**src/rtl/hazard_unit_pkg.sv**
```systemverilog
// Shared definitions for the pipeline hazard unit: register-address width,
// operand-forwarding select encodings, control FSM states and the source
// match helper used by both the stall and forwarding logic.
package hazard_unit_pkg;

  localparam int REG_ADDR_W  = 4;
  localparam int FLUSH_CNT_W = 2;

  // EX operand source select; 2'b11 is never produced.
  typedef enum logic [1:0] {
    FWD_RF  = 2'b00,
    FWD_MEM = 2'b01,
    FWD_WB  = 2'b10
  } fwd_sel_e;

  typedef enum logic {
    ST_RUN   = 1'b0,
    ST_FLUSH = 1'b1
  } hz_state_e;

  // A consumer source matches a producer when the source is actually read,
  // the producer writes, and the addresses agree. Register 0 is not special.
  function automatic logic src_match(
    input logic                  used,
    input logic [REG_ADDR_W-1:0] rs,
    input logic [REG_ADDR_W-1:0] rd,
    input logic                  wen
  );
    return used & wen & (rs == rd);
  endfunction

  // Forwarding source for one EX operand; the younger MEM result wins over WB.
  function automatic fwd_sel_e fwd_pick(
    input logic [REG_ADDR_W-1:0] ex_rs,
    input logic [REG_ADDR_W-1:0] mem_rd,
    input logic                  mem_wen,
    input logic [REG_ADDR_W-1:0] wb_rd,
    input logic                  wb_wen
  );
    fwd_sel_e sel;
    if (mem_wen && (mem_rd == ex_rs)) begin
      sel = FWD_MEM;
    end else if (wb_wen && (wb_rd == ex_rs)) begin
      sel = FWD_WB;
    end else begin
      sel = FWD_RF;
    end
    return sel;
  endfunction

endpackage

```
**src/rtl/hazard_sat_counter.sv**
```systemverilog
// Enabled up-counter that sticks at all-ones instead of wrapping.
// Asynchronous active-high reset clears it to zero.
module hazard_sat_counter #(
  parameter int CNT_W = 16
) (
  input  logic             clk,
  input  logic             rst,
  input  logic             i_en,
  output logic [CNT_W-1:0] o_count
);

  localparam logic [CNT_W-1:0] CNT_ONE = CNT_W'(1);
  localparam logic [CNT_W-1:0] CNT_MAX = {CNT_W{1'b1}};

  logic [CNT_W-1:0] r_count;

  // Count enabled cycles, holding at the maximum value once reached.
  always_ff @(posedge clk or posedge rst) begin
    if (rst) begin
      r_count <= '0;
    end else if (i_en && (r_count != CNT_MAX)) begin
      r_count <= r_count + CNT_ONE;
    end else begin
      r_count <= r_count;
    end
  end

  assign o_count = r_count;

endmodule

```
**src/rtl/hazard_unit.sv**
```systemverilog
// Pipeline hazard unit: load-use / RAW stall detection, branch flush
// sequencing and EX operand forwarding selects, plus two saturating
// performance counters (stall cycles, flush events).
// Build option: define HAZARD_FWD_EN to enable operand forwarding; without
// it the unit stalls on any RAW dependency against EX, MEM or WB and the
// forwarding selects stay at register-file data.
module hazard_unit
  import hazard_unit_pkg::*;
#(
  parameter int FLUSH_CYCLES = 2,
  parameter int CNT_W        = 16
) (
  input  logic                  clk,
  input  logic                  rst,
  input  logic [REG_ADDR_W-1:0] id_rs1,
  input  logic [REG_ADDR_W-1:0] id_rs2,
  input  logic                  id_rs1_used,
  input  logic                  id_rs2_used,
  input  logic [REG_ADDR_W-1:0] ex_rs1,
  input  logic [REG_ADDR_W-1:0] ex_rs2,
  input  logic [REG_ADDR_W-1:0] ex_rd,
  input  logic                  ex_wen,
  input  logic                  ex_is_load,
  input  logic [REG_ADDR_W-1:0] mem_rd,
  input  logic                  mem_wen,
  input  logic [REG_ADDR_W-1:0] wb_rd,
  input  logic                  wb_wen,
  input  logic                  branch_taken,
  output logic                  stall,
  output logic                  flush,
  output logic [1:0]            fwd_sel1,
  output logic [1:0]            fwd_sel2,
  output logic [CNT_W-1:0]      stall_cycles,
  output logic [CNT_W-1:0]      flush_events
);

  // The branch cycle itself is flushed combinationally, so the FLUSH state
  // only has to cover the remaining FLUSH_CYCLES-1 cycles.
  localparam logic [FLUSH_CNT_W-1:0] FLUSH_LOAD = FLUSH_CNT_W'(FLUSH_CYCLES - 1);

  hz_state_e               r_state;
  hz_state_e               w_state_nxt;
  logic [FLUSH_CNT_W-1:0]  r_flush_cnt;
  logic [FLUSH_CNT_W-1:0]  w_flush_cnt_nxt;
  logic                    w_flush;
  logic                    w_hazard;
  logic                    w_stall;
  logic                    w_flush_evt;
  logic [1:0]              w_fwd_sel1;
  logic [1:0]              w_fwd_sel2;
  logic                    w_ex_hit;

  // State and flush counter register; reset abandons any flush in progress.
  always_ff @(posedge clk or posedge rst) begin
    if (rst) begin
      r_state     <= ST_RUN;
      r_flush_cnt <= '0;
    end else begin
      r_state     <= w_state_nxt;
      r_flush_cnt <= w_flush_cnt_nxt;
    end
  end

  // Flush sequencing: a taken branch (re)loads the counter; in FLUSH the
  // counter steps down and the FSM leaves once it would reach zero.
  always_comb begin
    w_state_nxt     = r_state;
    w_flush_cnt_nxt = r_flush_cnt;
    case (r_state)
      ST_RUN: begin
        if (branch_taken && (FLUSH_LOAD != '0)) begin
          w_state_nxt     = ST_FLUSH;
          w_flush_cnt_nxt = FLUSH_LOAD;
        end else begin
          w_state_nxt     = ST_RUN;
          w_flush_cnt_nxt = '0;
        end
      end
      ST_FLUSH: begin
        if (branch_taken) begin
          if (FLUSH_LOAD != '0) begin
            w_state_nxt     = ST_FLUSH;
            w_flush_cnt_nxt = FLUSH_LOAD;
          end else begin
            w_state_nxt     = ST_RUN;
            w_flush_cnt_nxt = '0;
          end
        end else if (r_flush_cnt <= FLUSH_CNT_W'(1)) begin
          w_state_nxt     = ST_RUN;
          w_flush_cnt_nxt = '0;
        end else begin
          w_state_nxt     = ST_FLUSH;
          w_flush_cnt_nxt = r_flush_cnt - FLUSH_CNT_W'(1);
        end
      end
      default: begin
        w_state_nxt     = ST_RUN;
        w_flush_cnt_nxt = '0;
      end
    endcase
  end

  // Any use of the EX destination by the ID instruction.
  assign w_ex_hit = src_match(id_rs1_used, id_rs1, ex_rd, ex_wen) |
                    src_match(id_rs2_used, id_rs2, ex_rd, ex_wen);

`ifdef HAZARD_FWD_EN
  // Forwarding build: only a load in EX cannot be bypassed in time.
  always_comb begin
    w_hazard   = ex_is_load & w_ex_hit;
    w_fwd_sel1 = fwd_pick(ex_rs1, mem_rd, mem_wen, wb_rd, wb_wen);
    w_fwd_sel2 = fwd_pick(ex_rs2, mem_rd, mem_wen, wb_rd, wb_wen);
  end
`else
  logic w_unused_fwd;
  assign w_unused_fwd = ^{ex_rs1, ex_rs2, ex_is_load};

  // No-forwarding build: wait until every in-flight producer has retired.
  always_comb begin
    w_hazard   = w_ex_hit |
                 src_match(id_rs1_used, id_rs1, mem_rd, mem_wen) |
                 src_match(id_rs2_used, id_rs2, mem_rd, mem_wen) |
                 src_match(id_rs1_used, id_rs1, wb_rd, wb_wen) |
                 src_match(id_rs2_used, id_rs2, wb_rd, wb_wen);
    w_fwd_sel1 = FWD_RF;
    w_fwd_sel2 = FWD_RF;
  end
`endif

  // Pipeline control: flush beats stall, and both are quiet during reset.
  always_comb begin
    w_flush     = ~rst & (branch_taken | (r_state == ST_FLUSH));
    w_stall     = ~rst & ~w_flush & w_hazard;
    w_flush_evt = ~rst & branch_taken;
  end

  assign stall    = w_stall;
  assign flush    = w_flush;
  assign fwd_sel1 = w_fwd_sel1;
  assign fwd_sel2 = w_fwd_sel2;

  hazard_sat_counter #(
    .CNT_W (CNT_W)
  ) u_stall_cnt (
    .clk     (clk),
    .rst     (rst),
    .i_en    (w_stall),
    .o_count (stall_cycles)
  );

  hazard_sat_counter #(
    .CNT_W (CNT_W)
  ) u_flush_cnt (
    .clk     (clk),
    .rst     (rst),
    .i_en    (w_flush_evt),
    .o_count (flush_events)
  );

endmodule

```
**config.mk**
```make
export PLATFORM = asap7
export DESIGN_NAME = hazard_unit
export DESIGN_NICKNAME = d
export VERILOG_FILES = /design/src/rtl/hazard_unit_pkg.sv /design/src/rtl/hazard_sat_counter.sv /design/src/rtl/hazard_unit.sv
export SDC_FILE = /design/constraint.sdc
export NUM_CORES = 1
export LEC_CHECK = 0
export BUFFER_PORTS_ARGS = -buffer_cell BUFx2_ASAP7_75t_R
export CORE_MARGIN = 1
export CORE_UTILIZATION = 55
export CORNER = WC
export DETAILED_ROUTE_END_ITERATION = 8
export PLACE_DENSITY = 0.84
export SYNTH_ARGS = -nofsm -noshare
export SYNTH_HDL_FRONTEND = slang
export SYNTH_HIERARCHICAL = 1
export SYNTH_MINIMUM_KEEP_SIZE = 0
export SYNTH_SLANG_ARGS = --single-unit
export TNS_END_PERCENT = 20
```
**constraint.sdc**
```tcl
# times in ps, capacitances in fF
create_clock -name clk -period 670 [get_ports clk]
set_input_delay 67 -clock clk [delete_from_list [all_inputs] [get_ports clk]]
set_output_delay 67 -clock clk [all_outputs]
set_load 5 [all_outputs]
```
# Word-level counts from Yosys, hierarchy flattened
# Cells that the tools add are included.
dict set report word_totals {
  inputBits 37
  ff_bits 35
  n_memories 0
  latch_bits 0
  rom_bits 0
  ram_bits 0
  output_inout_bits 38
}
dict set report classes {
  n_reduce_logical 2
  n_mul 0
  bitwise 25
  n_mux 8
  order_cmp 1
  n_eq_ne 8
  n_div 0
  shifts 0
  addsub 3
}
# operator count
set ops {}
lappend ops {{16-bit by 1-bit adder with 16-bit output (second input constant)} 2}
lappend ops {{16-bit inequality test (second input constant)} 2}
lappend ops {{4-bit == test} 6}
lappend ops {{1-bit AND} 16}
lappend ops {{1-bit OR} 6}
lappend ops {{1-bit two-way mux} 4}
lappend ops {{2-bit two-way mux} 2}
lappend ops {{2-bit case mux with 2 select lines} 1}
lappend ops {{1-bit inverter} 3}
lappend ops {{2-bit by 1-bit less-or-equal comparator with 1-bit output (second input constant)} 1}
lappend ops {{1-bit logical AND} 2}
lappend ops {{1-bit case mux with 2 select lines} 1}
lappend ops {{2-bit by 1-bit subtractor with 2-bit output (second input constant)} 1}

# Logic depth before layout (Yosys ltp)
# Gate-level depths: netlist of the first run.
dict set report logic_depth {
  depth_word 9
  depth_mapped 8
  mapped_depth_nobuf 8
}

# By module
# Netlist of the first run, hierarchy kept.
# mod area_per_inst_um2 instances seq_area_each_um2 cells_per_inst
set modules_own_cells {}
lappend modules_own_cells {hazard_sat_counter 13.341 2 6.065 91}
lappend modules_own_cells {hazard_unit 7.713 1 1.137 62}

# Least setup slack after synthesis of the first run
# Ideal clock, no wire load.
dict set report synth_timing {
  kind {input port to flip-flop}
  startpoint {in id_rs2[0]}
  endpoint {reg u_stall_cnt.r_count[14], in the netlist u_stall_cnt/o_count[14]}
  required_time_ps 630.1
  setup_time_ps 39.9
  cell_stages 8
  path_slack_ps 176.6
  arrival_time_ps 453.5
  cell_sequence {XNOR2x2 AND5x1 OR4x1 OA31x2 INVx1 OR3x1 OR5x1 XNOR2x1}
}
dict set report synth_via {
  elab_chain_len 9
}
# element line
set synth_lines {}
lappend synth_lines {{from (decl)} hazard_unit.sv:16} ;# input logic [REG_ADDR_W-1:0] id_rs2,
lappend synth_lines {{4-bit == test} hazard_unit_pkg.sv:29} ;# return used & wen & (rs == rd);
lappend synth_lines {{1-bit AND} hazard_unit_pkg.sv:29}
lappend synth_lines {{1-bit OR} hazard_unit.sv:104} ;# assign w_ex_hit = src_match(id_rs1_used, id_rs1, ex_rd, ex_wen) |
lappend synth_lines {{1-bit OR} hazard_unit.sv:120} ;# w_hazard = w_ex_hit |
lappend synth_lines {{1-bit OR} hazard_unit.sv:121} ;# src_match(id_rs1_used, id_rs1, mem_rd, mem_wen) |
lappend synth_lines {{1-bit OR} hazard_unit.sv:122} ;# src_match(id_rs2_used, id_rs2, mem_rd, mem_wen) |
lappend synth_lines {{1-bit OR *} hazard_unit.sv:123} ;# src_match(id_rs1_used, id_rs1, wb_rd, wb_wen) |
lappend synth_lines {{1-bit AND *} hazard_unit.sv:133} ;# w_stall = ~rst & ~w_flush & w_hazard;
lappend synth_lines {{named net stall} hazard_unit.sv:29} ;# output logic stall,
lappend synth_lines {{1-bit logical AND *} hazard_sat_counter.sv:21} ;# end else if (i_en && (r_count != CNT_MAX)) begin
lappend synth_lines {{to (signal assigned)} hazard_sat_counter.sv:22} ;# r_count <= r_count + CNT_ONE;
lappend synth_lines {{to (signal assigned)} hazard_sat_counter.sv:24} ;# r_count <= r_count;
lappend synth_lines {{to (decl)} hazard_sat_counter.sv:15} ;# logic [CNT_W-1:0] r_count;
# The timed path passes the listed nets; every way through them passes the cells marked *.
# A chain may end at the register's enable or synchronous reset.

# Final worst setup path of the first run
dict set report layout_timing {
  startpoint {reg r_state}
  endpoint {reg u_stall_cnt.r_count[14], in the netlist u_stall_cnt/o_count[14]}
}
dict set report layout_via {
  elab_chain_len 6
}
# element line
set layout_lines {}
lappend layout_lines {{from (decl)} hazard_unit.sv:41} ;# hz_state_e r_state;
lappend layout_lines {{from (signal assigned)} hazard_unit.sv:59} ;# r_state <= w_state_nxt;
lappend layout_lines {{1-bit OR} hazard_unit.sv:132} ;# w_flush = ~rst & (branch_taken | (r_state == ST_FLUSH));
lappend layout_lines {{1-bit AND} hazard_unit.sv:132}
lappend layout_lines {{1-bit inverter} hazard_unit.sv:133}
lappend layout_lines {{1-bit AND (2 in a row)} hazard_unit.sv:133}
lappend layout_lines {{1-bit logical AND} hazard_sat_counter.sv:21}
# No other way between the ends.

==> flow_summary.toml, run 1 <==
[outcome]
status = "completed"

[sta]
finalSetupViolations = 0
period_share = 0.664
fin_tns_setup_ps = 0
timing.hold.ws_ps = 13.6
tightest_slew_ps = 210
hold_viol_final = 0
max_slew_margin = 0.342
setup_ws_ps = 225
rsz0062_at_grt = "no"
maxSlewViolCount = 0
fmax_mhz = 2250
clock-skew-final_ps = 9.49
period_minus_slack_ps = 445

[setup_path]
ff2ff_setup_slack_ps = 225
cpPeakStageDelay_ps = 118
crit_fanout = 7
cp_num_buf_inv = 1
crit_chain = "AND3x1, OA31x2, INVx1, OR3x1, OR5x1, XNOR2x1"
path_delay_family = "simple AND/OR/NAND/NOR gates"
r2r_end = "u_stall_cnt/o_count[14]"
start_kind = "flip-flop"
r2r_cells = 6
worstSetupPathType = "flip-flop to flip-flop"
crit_path_top_delay_cell = "DFFASRHQNx1"
cp_data_arrival_time_ps = 496
reg2reg_from = "r_state"
cp-end-kind = "flip-flop"
cp_data_required_time_ps = 721
cp_num_cells = 6

[synth]
ys_ff_latch = 35
synth.distinct_cells = 30
synth_area_leaders = "DFFASRHQNx1 39%, XNOR2x2 17%, INVx1 6.1%"
synth.most_common_cell = "INVx1"
synth.largest_area_cell = "DFFASRHQNx1"
synthFlopType = "DFFASRHQNx1"
synthArstFlopShare = 1.00
netlist_area_sq_um = 34.4
seq_area_frac_synth = 0.386
synth.top_cell.area_share = 0.386
synth_common_cells = "48 x INVx1, 36 x XNOR2x2, 35 x DFFASRHQNx1"
synth_cells = 244
yosys_warnings = 34
syn_area_per_cell_sq_um = 0.141

[pwr]
peakVddDrop_uv = 1260
power_mw = 0.180
power.leakage_nw = 417
cellPowerDensity_nw_per_um2 = 4260

[final_layout]
finish.utilization = 0.714
n_antenna_cell = 0
layout.area.seq_sq_um = 13.3
area_growth_pct = 22.8
multi_input_area_sq_um = 18.3
fill_cells = 346
drive_gt1_frac = 0.446
finalNetCount = 379

[routing]
via_count = 2471
drt_pass1_iterations = 4
wl_per_cell_microns = 1.53
first_iter_violations = 59
wirelength_microns = 611
vias_per_cell = 6.19
drt.antenna.violating_nets = 0
drc_errors = 0

[placement]
dp_slack_ps = 146
place.port_buffers = 61
dp_hpwl_microns = 515
place_congestion = 0.573

[global_route]
grt_max_degree = 17
grt_usage = 0.0792
grt_pass1_vias = 2355
gr-total-overflow = 0
grt_pass1_wl_microns = 1010

[floorplan]
start_util = 0.581
core_area_sq_um = 59.2
fp-row-count = 28
io_pins = 75
die_x_microns = 9.91
die_h_microns = 9.91
dieArea_sq_um = 98.1

[clocking]
post_cts_resize_count = 0
numCtsBuffers = 5
cts.reportedPaths.clkPinSlew_ps = 55
insertion_delay_ps = 79
clock-root-buffer = "BUFx2"
cts_num_sinks = 35
cts_tree = "built"
h-tree-depth = 2
clockBufferDepth = 2

[hold_path]
hold_start = "branch_taken"
hold-path-cell-count = 2
hp-class = "input pin to flip-flop"
min_to = "r_flush_cnt[0]"

[job]
max-cap-violations = 0
-- through the flow --
stage	cell area [sq um]	std cells
finish	42.2	399
detailed placement	41.4	390
global placement	41.4	390
floorplan	35.9	279
CTS	42.2	399
global route	42.2	399
-- worst register-to-register path: stages (launching register included) --
cell	delay [ps]
DFFASRHQNx1	118
AND3x1	47
OA31x2	56
INVx1	35
OR3x1	59
OR5x1	82
XNOR2x1	21
-- how the worst max path moves through the flow --
| stage | endpoint | slack [ps] | from |
|---|---|---|---|
| 2_1_floorplan | u_stall_cnt/o_count[14] | 177 | id_rs2[0] |
| 3_3_place_gp | u_stall_cnt/o_count[14] | 146 | id_rs1[0] |
| 3_5_place_dp | u_stall_cnt/o_count[14] | 146 | id_rs2[0] |
| 4_1_cts | u_stall_cnt/o_count[14] | 228 | r_state |
| 5_1_grt | u_stall_cnt/o_count[14] | 210 | r_state |
| 6_report | u_stall_cnt/o_count[14] | 225 | r_state |
-- state kept, by name, summed over array words and instances, names as in the netlist --
signal,count
u_stall_cnt/o_count,16
r_flush_cnt,2
u_flush_cnt/o_count,16
r_state,1
-- placed cells by master, fill, tap and decap left out, types with 8 or more instances in the layout --
master       synthesis  routed
INVx1               48      48
XNOR2x2             36      36
BUFx2                4      67
TIEHIx1              3      35
DFFASRHQNx1         35      35
AND3x1               9       9
OR2x2                9       9
NOR2x1              11      11
OA21x2               8       8
OR3x1               12      12
OR4x1               10      10
-- what timing repair did --
action	CTS	global route
endpoints found under the setup margin	0	0
setup buffers	0	0
hold endpoints to repair	3	0
hold buffers	1	0
-- cell families (layout without fill, tap and decap cells) --
logic type,Yosys count,after routing,share of synthesized area
AND/OR/NAND/NOR,84,84,0.244
buffers and inverters,54,118,0.0780
XOR/XNOR,42,42,0.198
flip-flops,35,35,0.386
AO/OA/AOI/OAI,25,25,0.0886
other,4,39,0.00509
-- power breakdown --
part	leakage (nW)	internal, mW	total (mW)	switching [mW]
logic	323	0.0362	0.0842	0.0477
clock network	11.8	0.0122	0.0293	0.0171
registers	82.6	0.0550	0.0664	0.0113
-- metal layers --
| layer | global-route usage | wire length (microns) |
|---|---|---|
| M7 | 0 | 0 |
| M6 | 0 | 0 |
| M4 | 0.0393 | 71 |
| M5 | 0.0284 | 23 |
| M3 | 0.158 | 307 |
| M2 | 0.164 | 209 |
-- cell type report --
cell class                      instances  area share
Clock inverter                          2     0.00414
Inverter                               48      0.0497
Multi-Input combinational cell        151       0.433
Tap cell                               56      0.0387
Clock buffer                            6      0.0135
Sequential cell                        35       0.314
Timing Repair Buffer                   62       0.107
Tie cell                               39      0.0404
(Power assumes the default switching activity.)
==> run 2, diff against run 1 <==
Settings changed: CORE_UTILIZATION 55 to 54, PLACE_DENSITY 0.84 to 0.82.
Clock period 670 ps to 415 ps, I/O delays scaled along.
==> flow_summary.toml, run 2 (same netlist as run 1, synthesis figures left out) <==
[setup_path]
r2r_cells = 4
crit_fanout = 6
cp_num_buf_inv = 3
r2r_end = "u_stall_cnt/o_count[4]"
cpMostUsedCell = "BUFx2"
ff2ff_setup_slack_ps = 28
cp-end-kind = "output pin"
cp_data_required_time_ps = 374
worstSetupPathType = "input pin to output pin"
crit_chain = "BUFx2, XNOR2x2, AND5x1, OR4x1, OA31x2, BUFx2, BUFx2"
crit_path_top_delay_cell = "OR4x1"
start_kind = "input pin"
cp_data_arrival_time_ps = 359
cpPeakStageDelay_ps = 64
reg2reg_from = "u_stall_cnt/o_count[11]"
path_delay_family = "buffers and inverters"

[global_route]
grt_pass1_vias = 2565
grt_max_degree = 17
grt_usage = 0.0847
grt_pass1_wl_microns = 1110
gr-total-overflow = 0

[final_layout]
post-route-cell-area_sq_um = 44.5
finish.utilization = 0.716
final_common_cell = "BUFx2"
stdcell_count = 432
drive_gt1_frac = 0.495
area_growth_pct = 29.3
layout_common_cells = "99 x BUFx2, 47 x INVx1, 36 x XNOR2x2, 35 x DFFASRHQNx1, 35 x TIEHIx1"
n_antenna_cell = 0
finalNetCount = 411

[sta]
clock-skew-final_ps = 8.74
setup_ws_ps = 14.0
period_share = 0.966
fin_tns_setup_ps = 0
max_slew_margin = 0.337
fmax_mhz = 2490
period_minus_slack_ps = 401
timing.hold.ws_ps = 18.0
tightest_slew_ps = 212
finalSetupViolations = 0
rsz0062_at_grt = "no"
hold_viol_final = 0
maxSlewViolCount = 0

[placement]
place.port_buffers = 61
dp_hpwl_microns = 543
place_inst = 423
place_congestion = 0.573
dp_slack_ps = -49.2
place_area_sq_um = 43.8

[clocking]
cts_setup_buffers = 0
clockBufferDepth = 2
h-tree-depth = 2
clock-root-buffer = "BUFx2"
cts.reportedPaths.clkPinSlew_ps = 51
cts_num_sinks = 35
insertion_delay_ps = 77
cts_tree = "built"
numCtsBuffers = 5

[floorplan]
io_pins = 75
start_util = 0.553
die_h_microns = 9.98
fp-row-count = 29
core_area_sq_um = 62.2
die_x_microns = 9.98
dieArea_sq_um = 99.6

[hold_path]
hold-path-cell-count = 4
hp-class = "input pin to flip-flop"
min_to = "r_flush_cnt[1]"
hold_start = "branch_taken"

[pwr]
power.switching_mw = 0.122
comb_power_share = 0.515
power_mw = 0.288
pwr-share-clk = 0.131
peakVddDrop_uv = 1820
p_sw_frac = 0.424
power.leakage_nw = 456
cellPowerDensity_nw_per_um2 = 6480
sequentialPowerShare = 0.354
intPower_mw = 0.166

[routing]
vias_per_cell = 6.10
drt.antenna.violating_nets = 0
m3_length_microns = 320
wl_m2_microns = 234
drc_errors = 0
wl_per_cell_microns = 1.50
wirelength_microns = 650
drt_pass1_iterations = 2
first_iter_violations = 38
m4_length_microns = 66
via_count = 2635

[outcome]
status = "completed"

[job]
max-cap-violations = 0
-- run 2: cell count changes in the layout (fill, tap and decap cells not counted) --
| cell | change |
|---|---|
| INVx5 | -1 |
| BUFx2 | +32 |
| INVx2 | +1 |
| BUFx10 | -1 |
| BUFx6f | +1 |
| INVx1 | -1 |
-- run 2: tightest hold or removal path: stages --
cell   delay [ps]
BUFx2          19
BUFx2          30
OR4x1          26
INVx1          10
-- run 2: per-layer routing --
metal | global-route usage | part of all wire
M6 | 0 | 0
M4 | 0.0362 | 0.10
M2 | 0.175 | 0.36
M5 | 0.0300 | 0.043
M3 | 0.173 | 0.49
M7 | 0 | 0
-- run 2: final cells by class --
type / count / area (sq um)
clock inverters: 1 / 0.0729
clock buffers: 6 / 0.437
well taps: 58 / 1.69
fillers: 353 / 17.7
multi-input cells: 151 / 18.3
inverters: 48 / 2.11
tie cells: 39 / 1.71
flip-flops and latches: 35 / 13.3
repair buffers: 94 / 6.93
-- run 2: worst max-delay path by stage --
stage,startpoint,slack [ps],cells after the start,end
finish,id_rs1[0],14,7,stall
global route,id_rs1[0],8,7,stall
CTS,id_rs1[0],14,7,stall
detailed placement,id_rs1[0],-49,9,u_stall_cnt/o_count[14]
global placement,id_rs2[0],-41,9,u_stall_cnt/o_count[14]
floorplan,id_rs2[0],-39,8,u_stall_cnt/o_count[14]
-- run 2: power groups by stage --
stage / combinational (mW) / clock, mW / sequential (mW)
6_report: 0.148 / 0.0377 / 0.102
5_1_grt: 0.155 / 0.0407 / 0.103
4_1_cts: 0.149 / 0.0383 / 0.102
3_5_place_dp: 0.148 / 0 / 0.104
3_3_place_gp: 0.148 / 0 / 0.104
2_1_floorplan: 0.109 / 0 / 0.106
-- run 2: timing repair --
| action | in CTS | in global routing |
|---|---|---|
| endpoints found under the setup margin | 0 | 0 |
| hold endpoints to repair | 4 | 0 |
| hold buffers | 2 | 0 |
| gates resized for setup | 0 | 0 |
==> run 3, diff against run 2 <==
Settings changed: REMOVE_ABC_BUFFERS set to 1.
==> flow_summary.toml, run 3 (same netlist as run 1, synthesis figures left out) <==
[routing]
via_count = 2687
drt_pass1_iterations = 3
first_iter_violations = 60
drc_errors = 0
drt.antenna.violating_nets = 0
wl_per_cell_microns = 1.56
wirelength_microns = 682
vias_per_cell = 6.16

[pwr]
p_sw_frac = 0.413
sequentialPowerShare = 0.342
peakVddDrop_uv = 2200
power.switching_mw = 0.124
intPower_mw = 0.175
power.leakage_nw = 463
pwr-share-clk = 0.158
cellPowerDensity_nw_per_um2 = 6660
comb_power_share = 0.501

[final_layout]
final_common_cell = "BUFx2"
stdcell_count = 436
drive_gt1_frac = 0.497
layout_common_cells = "101 x BUFx2, 48 x INVx1, 36 x XNOR2x2, 35 x DFFASRHQNx1, 35 x TIEHIx1"
fill_cells = 354
area_growth_pct = 30.4
finalNetCount = 414
n_antenna_cell = 0

[floorplan]
io_pins = 75
dieArea_sq_um = 99.6
die_x_microns = 9.98
start_util = 0.553
fp-row-count = 29
core_area_sq_um = 62.2
die_h_microns = 9.98

[sta]
tightest_slew_ps = 223
fmax_mhz = 2500
max_slew_margin = 0.303
rsz0062_at_grt = "no"
period_minus_slack_ps = 399
hold_viol_final = 0
finalSetupViolations = 0
period_share = 0.962
maxSlewViolCount = 0
setup_ws_ps = 15.8
clock-skew-final_ps = 7.54

[setup_path]
crit_chain = "AND3x1, OA31x2, INVx1, OR3x1, OR5x1, XNOR2x1"
cpPeakStageDelay_ps = 98
crit_fanout = 5
start_kind = "flip-flop"
r2r_cells = 6
cp_data_arrival_time_ps = 446
crit_path_top_delay_cell = "DFFASRHQNx1"
ff2ff_setup_slack_ps = 16
worstSetupPathType = "flip-flop to flip-flop"
cp_data_required_time_ps = 462
r2r_end = "u_stall_cnt/o_count[14]"
cp-end-kind = "flip-flop"
reg2reg_from = "r_state"

[clocking]
cts_tree = "built"
post_cts_resize_count = 0
hold_buffers = 1
clock-root-buffer = "BUFx2"
cts_num_sinks = 35
insertion_delay_ps = 77
cts.reportedPaths.clkPinSlew_ps = 52
numCtsBuffers = 5
clockBufferDepth = 2
h-tree-depth = 2
cts_setup_buffers = 0

[global_route]
gr-total-overflow = 0
grt_pass1_wl_microns = 1150
grt_usage = 0.0881
grt_max_degree = 17
grt_pass1_vias = 2678

[placement]
place.port_buffers = 61
place_congestion = 0.578
dp_slack_ps = -58.0
place_inst = 427
dp_hpwl_microns = 574

[hold_path]
hold_start = "branch_taken"
hp-class = "input pin to flip-flop"
min_to = "r_flush_cnt[0]"
hold-path-cell-count = 3

[outcome]
status = "completed"

[job]
max-cap-violations = 0
run 3: routing by layer:
layer	GRT usage	wire, microns	vias to the layer above	part of all wire
M3	0.184	343	169	0.50
M1	-	-	1029	-
M4	0.0386	76	31	0.11
M5	0.0261	27	0	0.040
M2	0.180	234	1458	0.34
M6	0	0	0	0
M7	0	0	-	0
run 3: final cells by class:
class | instances | area [sq um] | area share
inverters | 48 | 2.10 | 0.0468
clock buffers | 8 | 0.714 | 0.0159
tie cells | 39 | 1.71 | 0.0380
well taps | 58 | 1.69 | 0.0377
flip-flops and latches | 35 | 13.3 | 0.296
multi-input cells | 151 | 18.3 | 0.407
repair buffers | 97 | 7.12 | 0.159
run 3: how the worst max path moves through the flow:
stage / slack, ps / end / startpoint
floorplan: -53 / u_stall_cnt/o_count[14] / id_rs2[0]
global placement: -52 / u_stall_cnt/o_count[14] / id_rs2[0]
detailed placement: -58 / u_stall_cnt/o_count[14] / id_rs2[0]
CTS: 16 / u_stall_cnt/o_count[14] / r_state
global route: 4 / u_stall_cnt/o_count[14] / r_state
finish: 16 / u_stall_cnt/o_count[14] / r_state
run 3: metrics by stage:
| stage | hold WS [ps] | setup TNS, ps | utilization | power [mW] | area [sq um] |
|---|---|---|---|---|---|
| 4_1_cts | 16.3 | 0 | 0.722 | 0.300 | 44.9 |
| 5_1_grt | 13.9 | 0 | 0.722 | 0.309 | 44.9 |
| 6_report | 17.9 | 0 | 0.722 | 0.299 | 44.9 |
| 3_5_place_dp | 86.1 | -499 | 0.709 | 0.254 | 44.1 |
| 2_1_floorplan | 26.3 | -345 | - | 0.211 | 35.3 |
| 3_3_place_gp | 85.2 | -452 | 0.709 | 0.252 | 44.1 |
run 3: power by group through the flow:
stage	sequential (mW)	combinational, mW	clock, mW
3_5_place_dp	0.104	0.150	0
5_1_grt	0.104	0.156	0.0494
6_report	0.102	0.150	0.0471
4_1_cts	0.102	0.150	0.0472
3_3_place_gp	0.104	0.148	0
2_1_floorplan	0.106	0.105	0
run 3: critical path, delay by kind of cell (launching register included):
family	cells	cell delay [ps]
AOI/OAI and AO/OA	1	44
DFF	1	98
xor gates and xnor gates	1	22
and+or+nand+nor	3	180
buffers and inverters	1	26
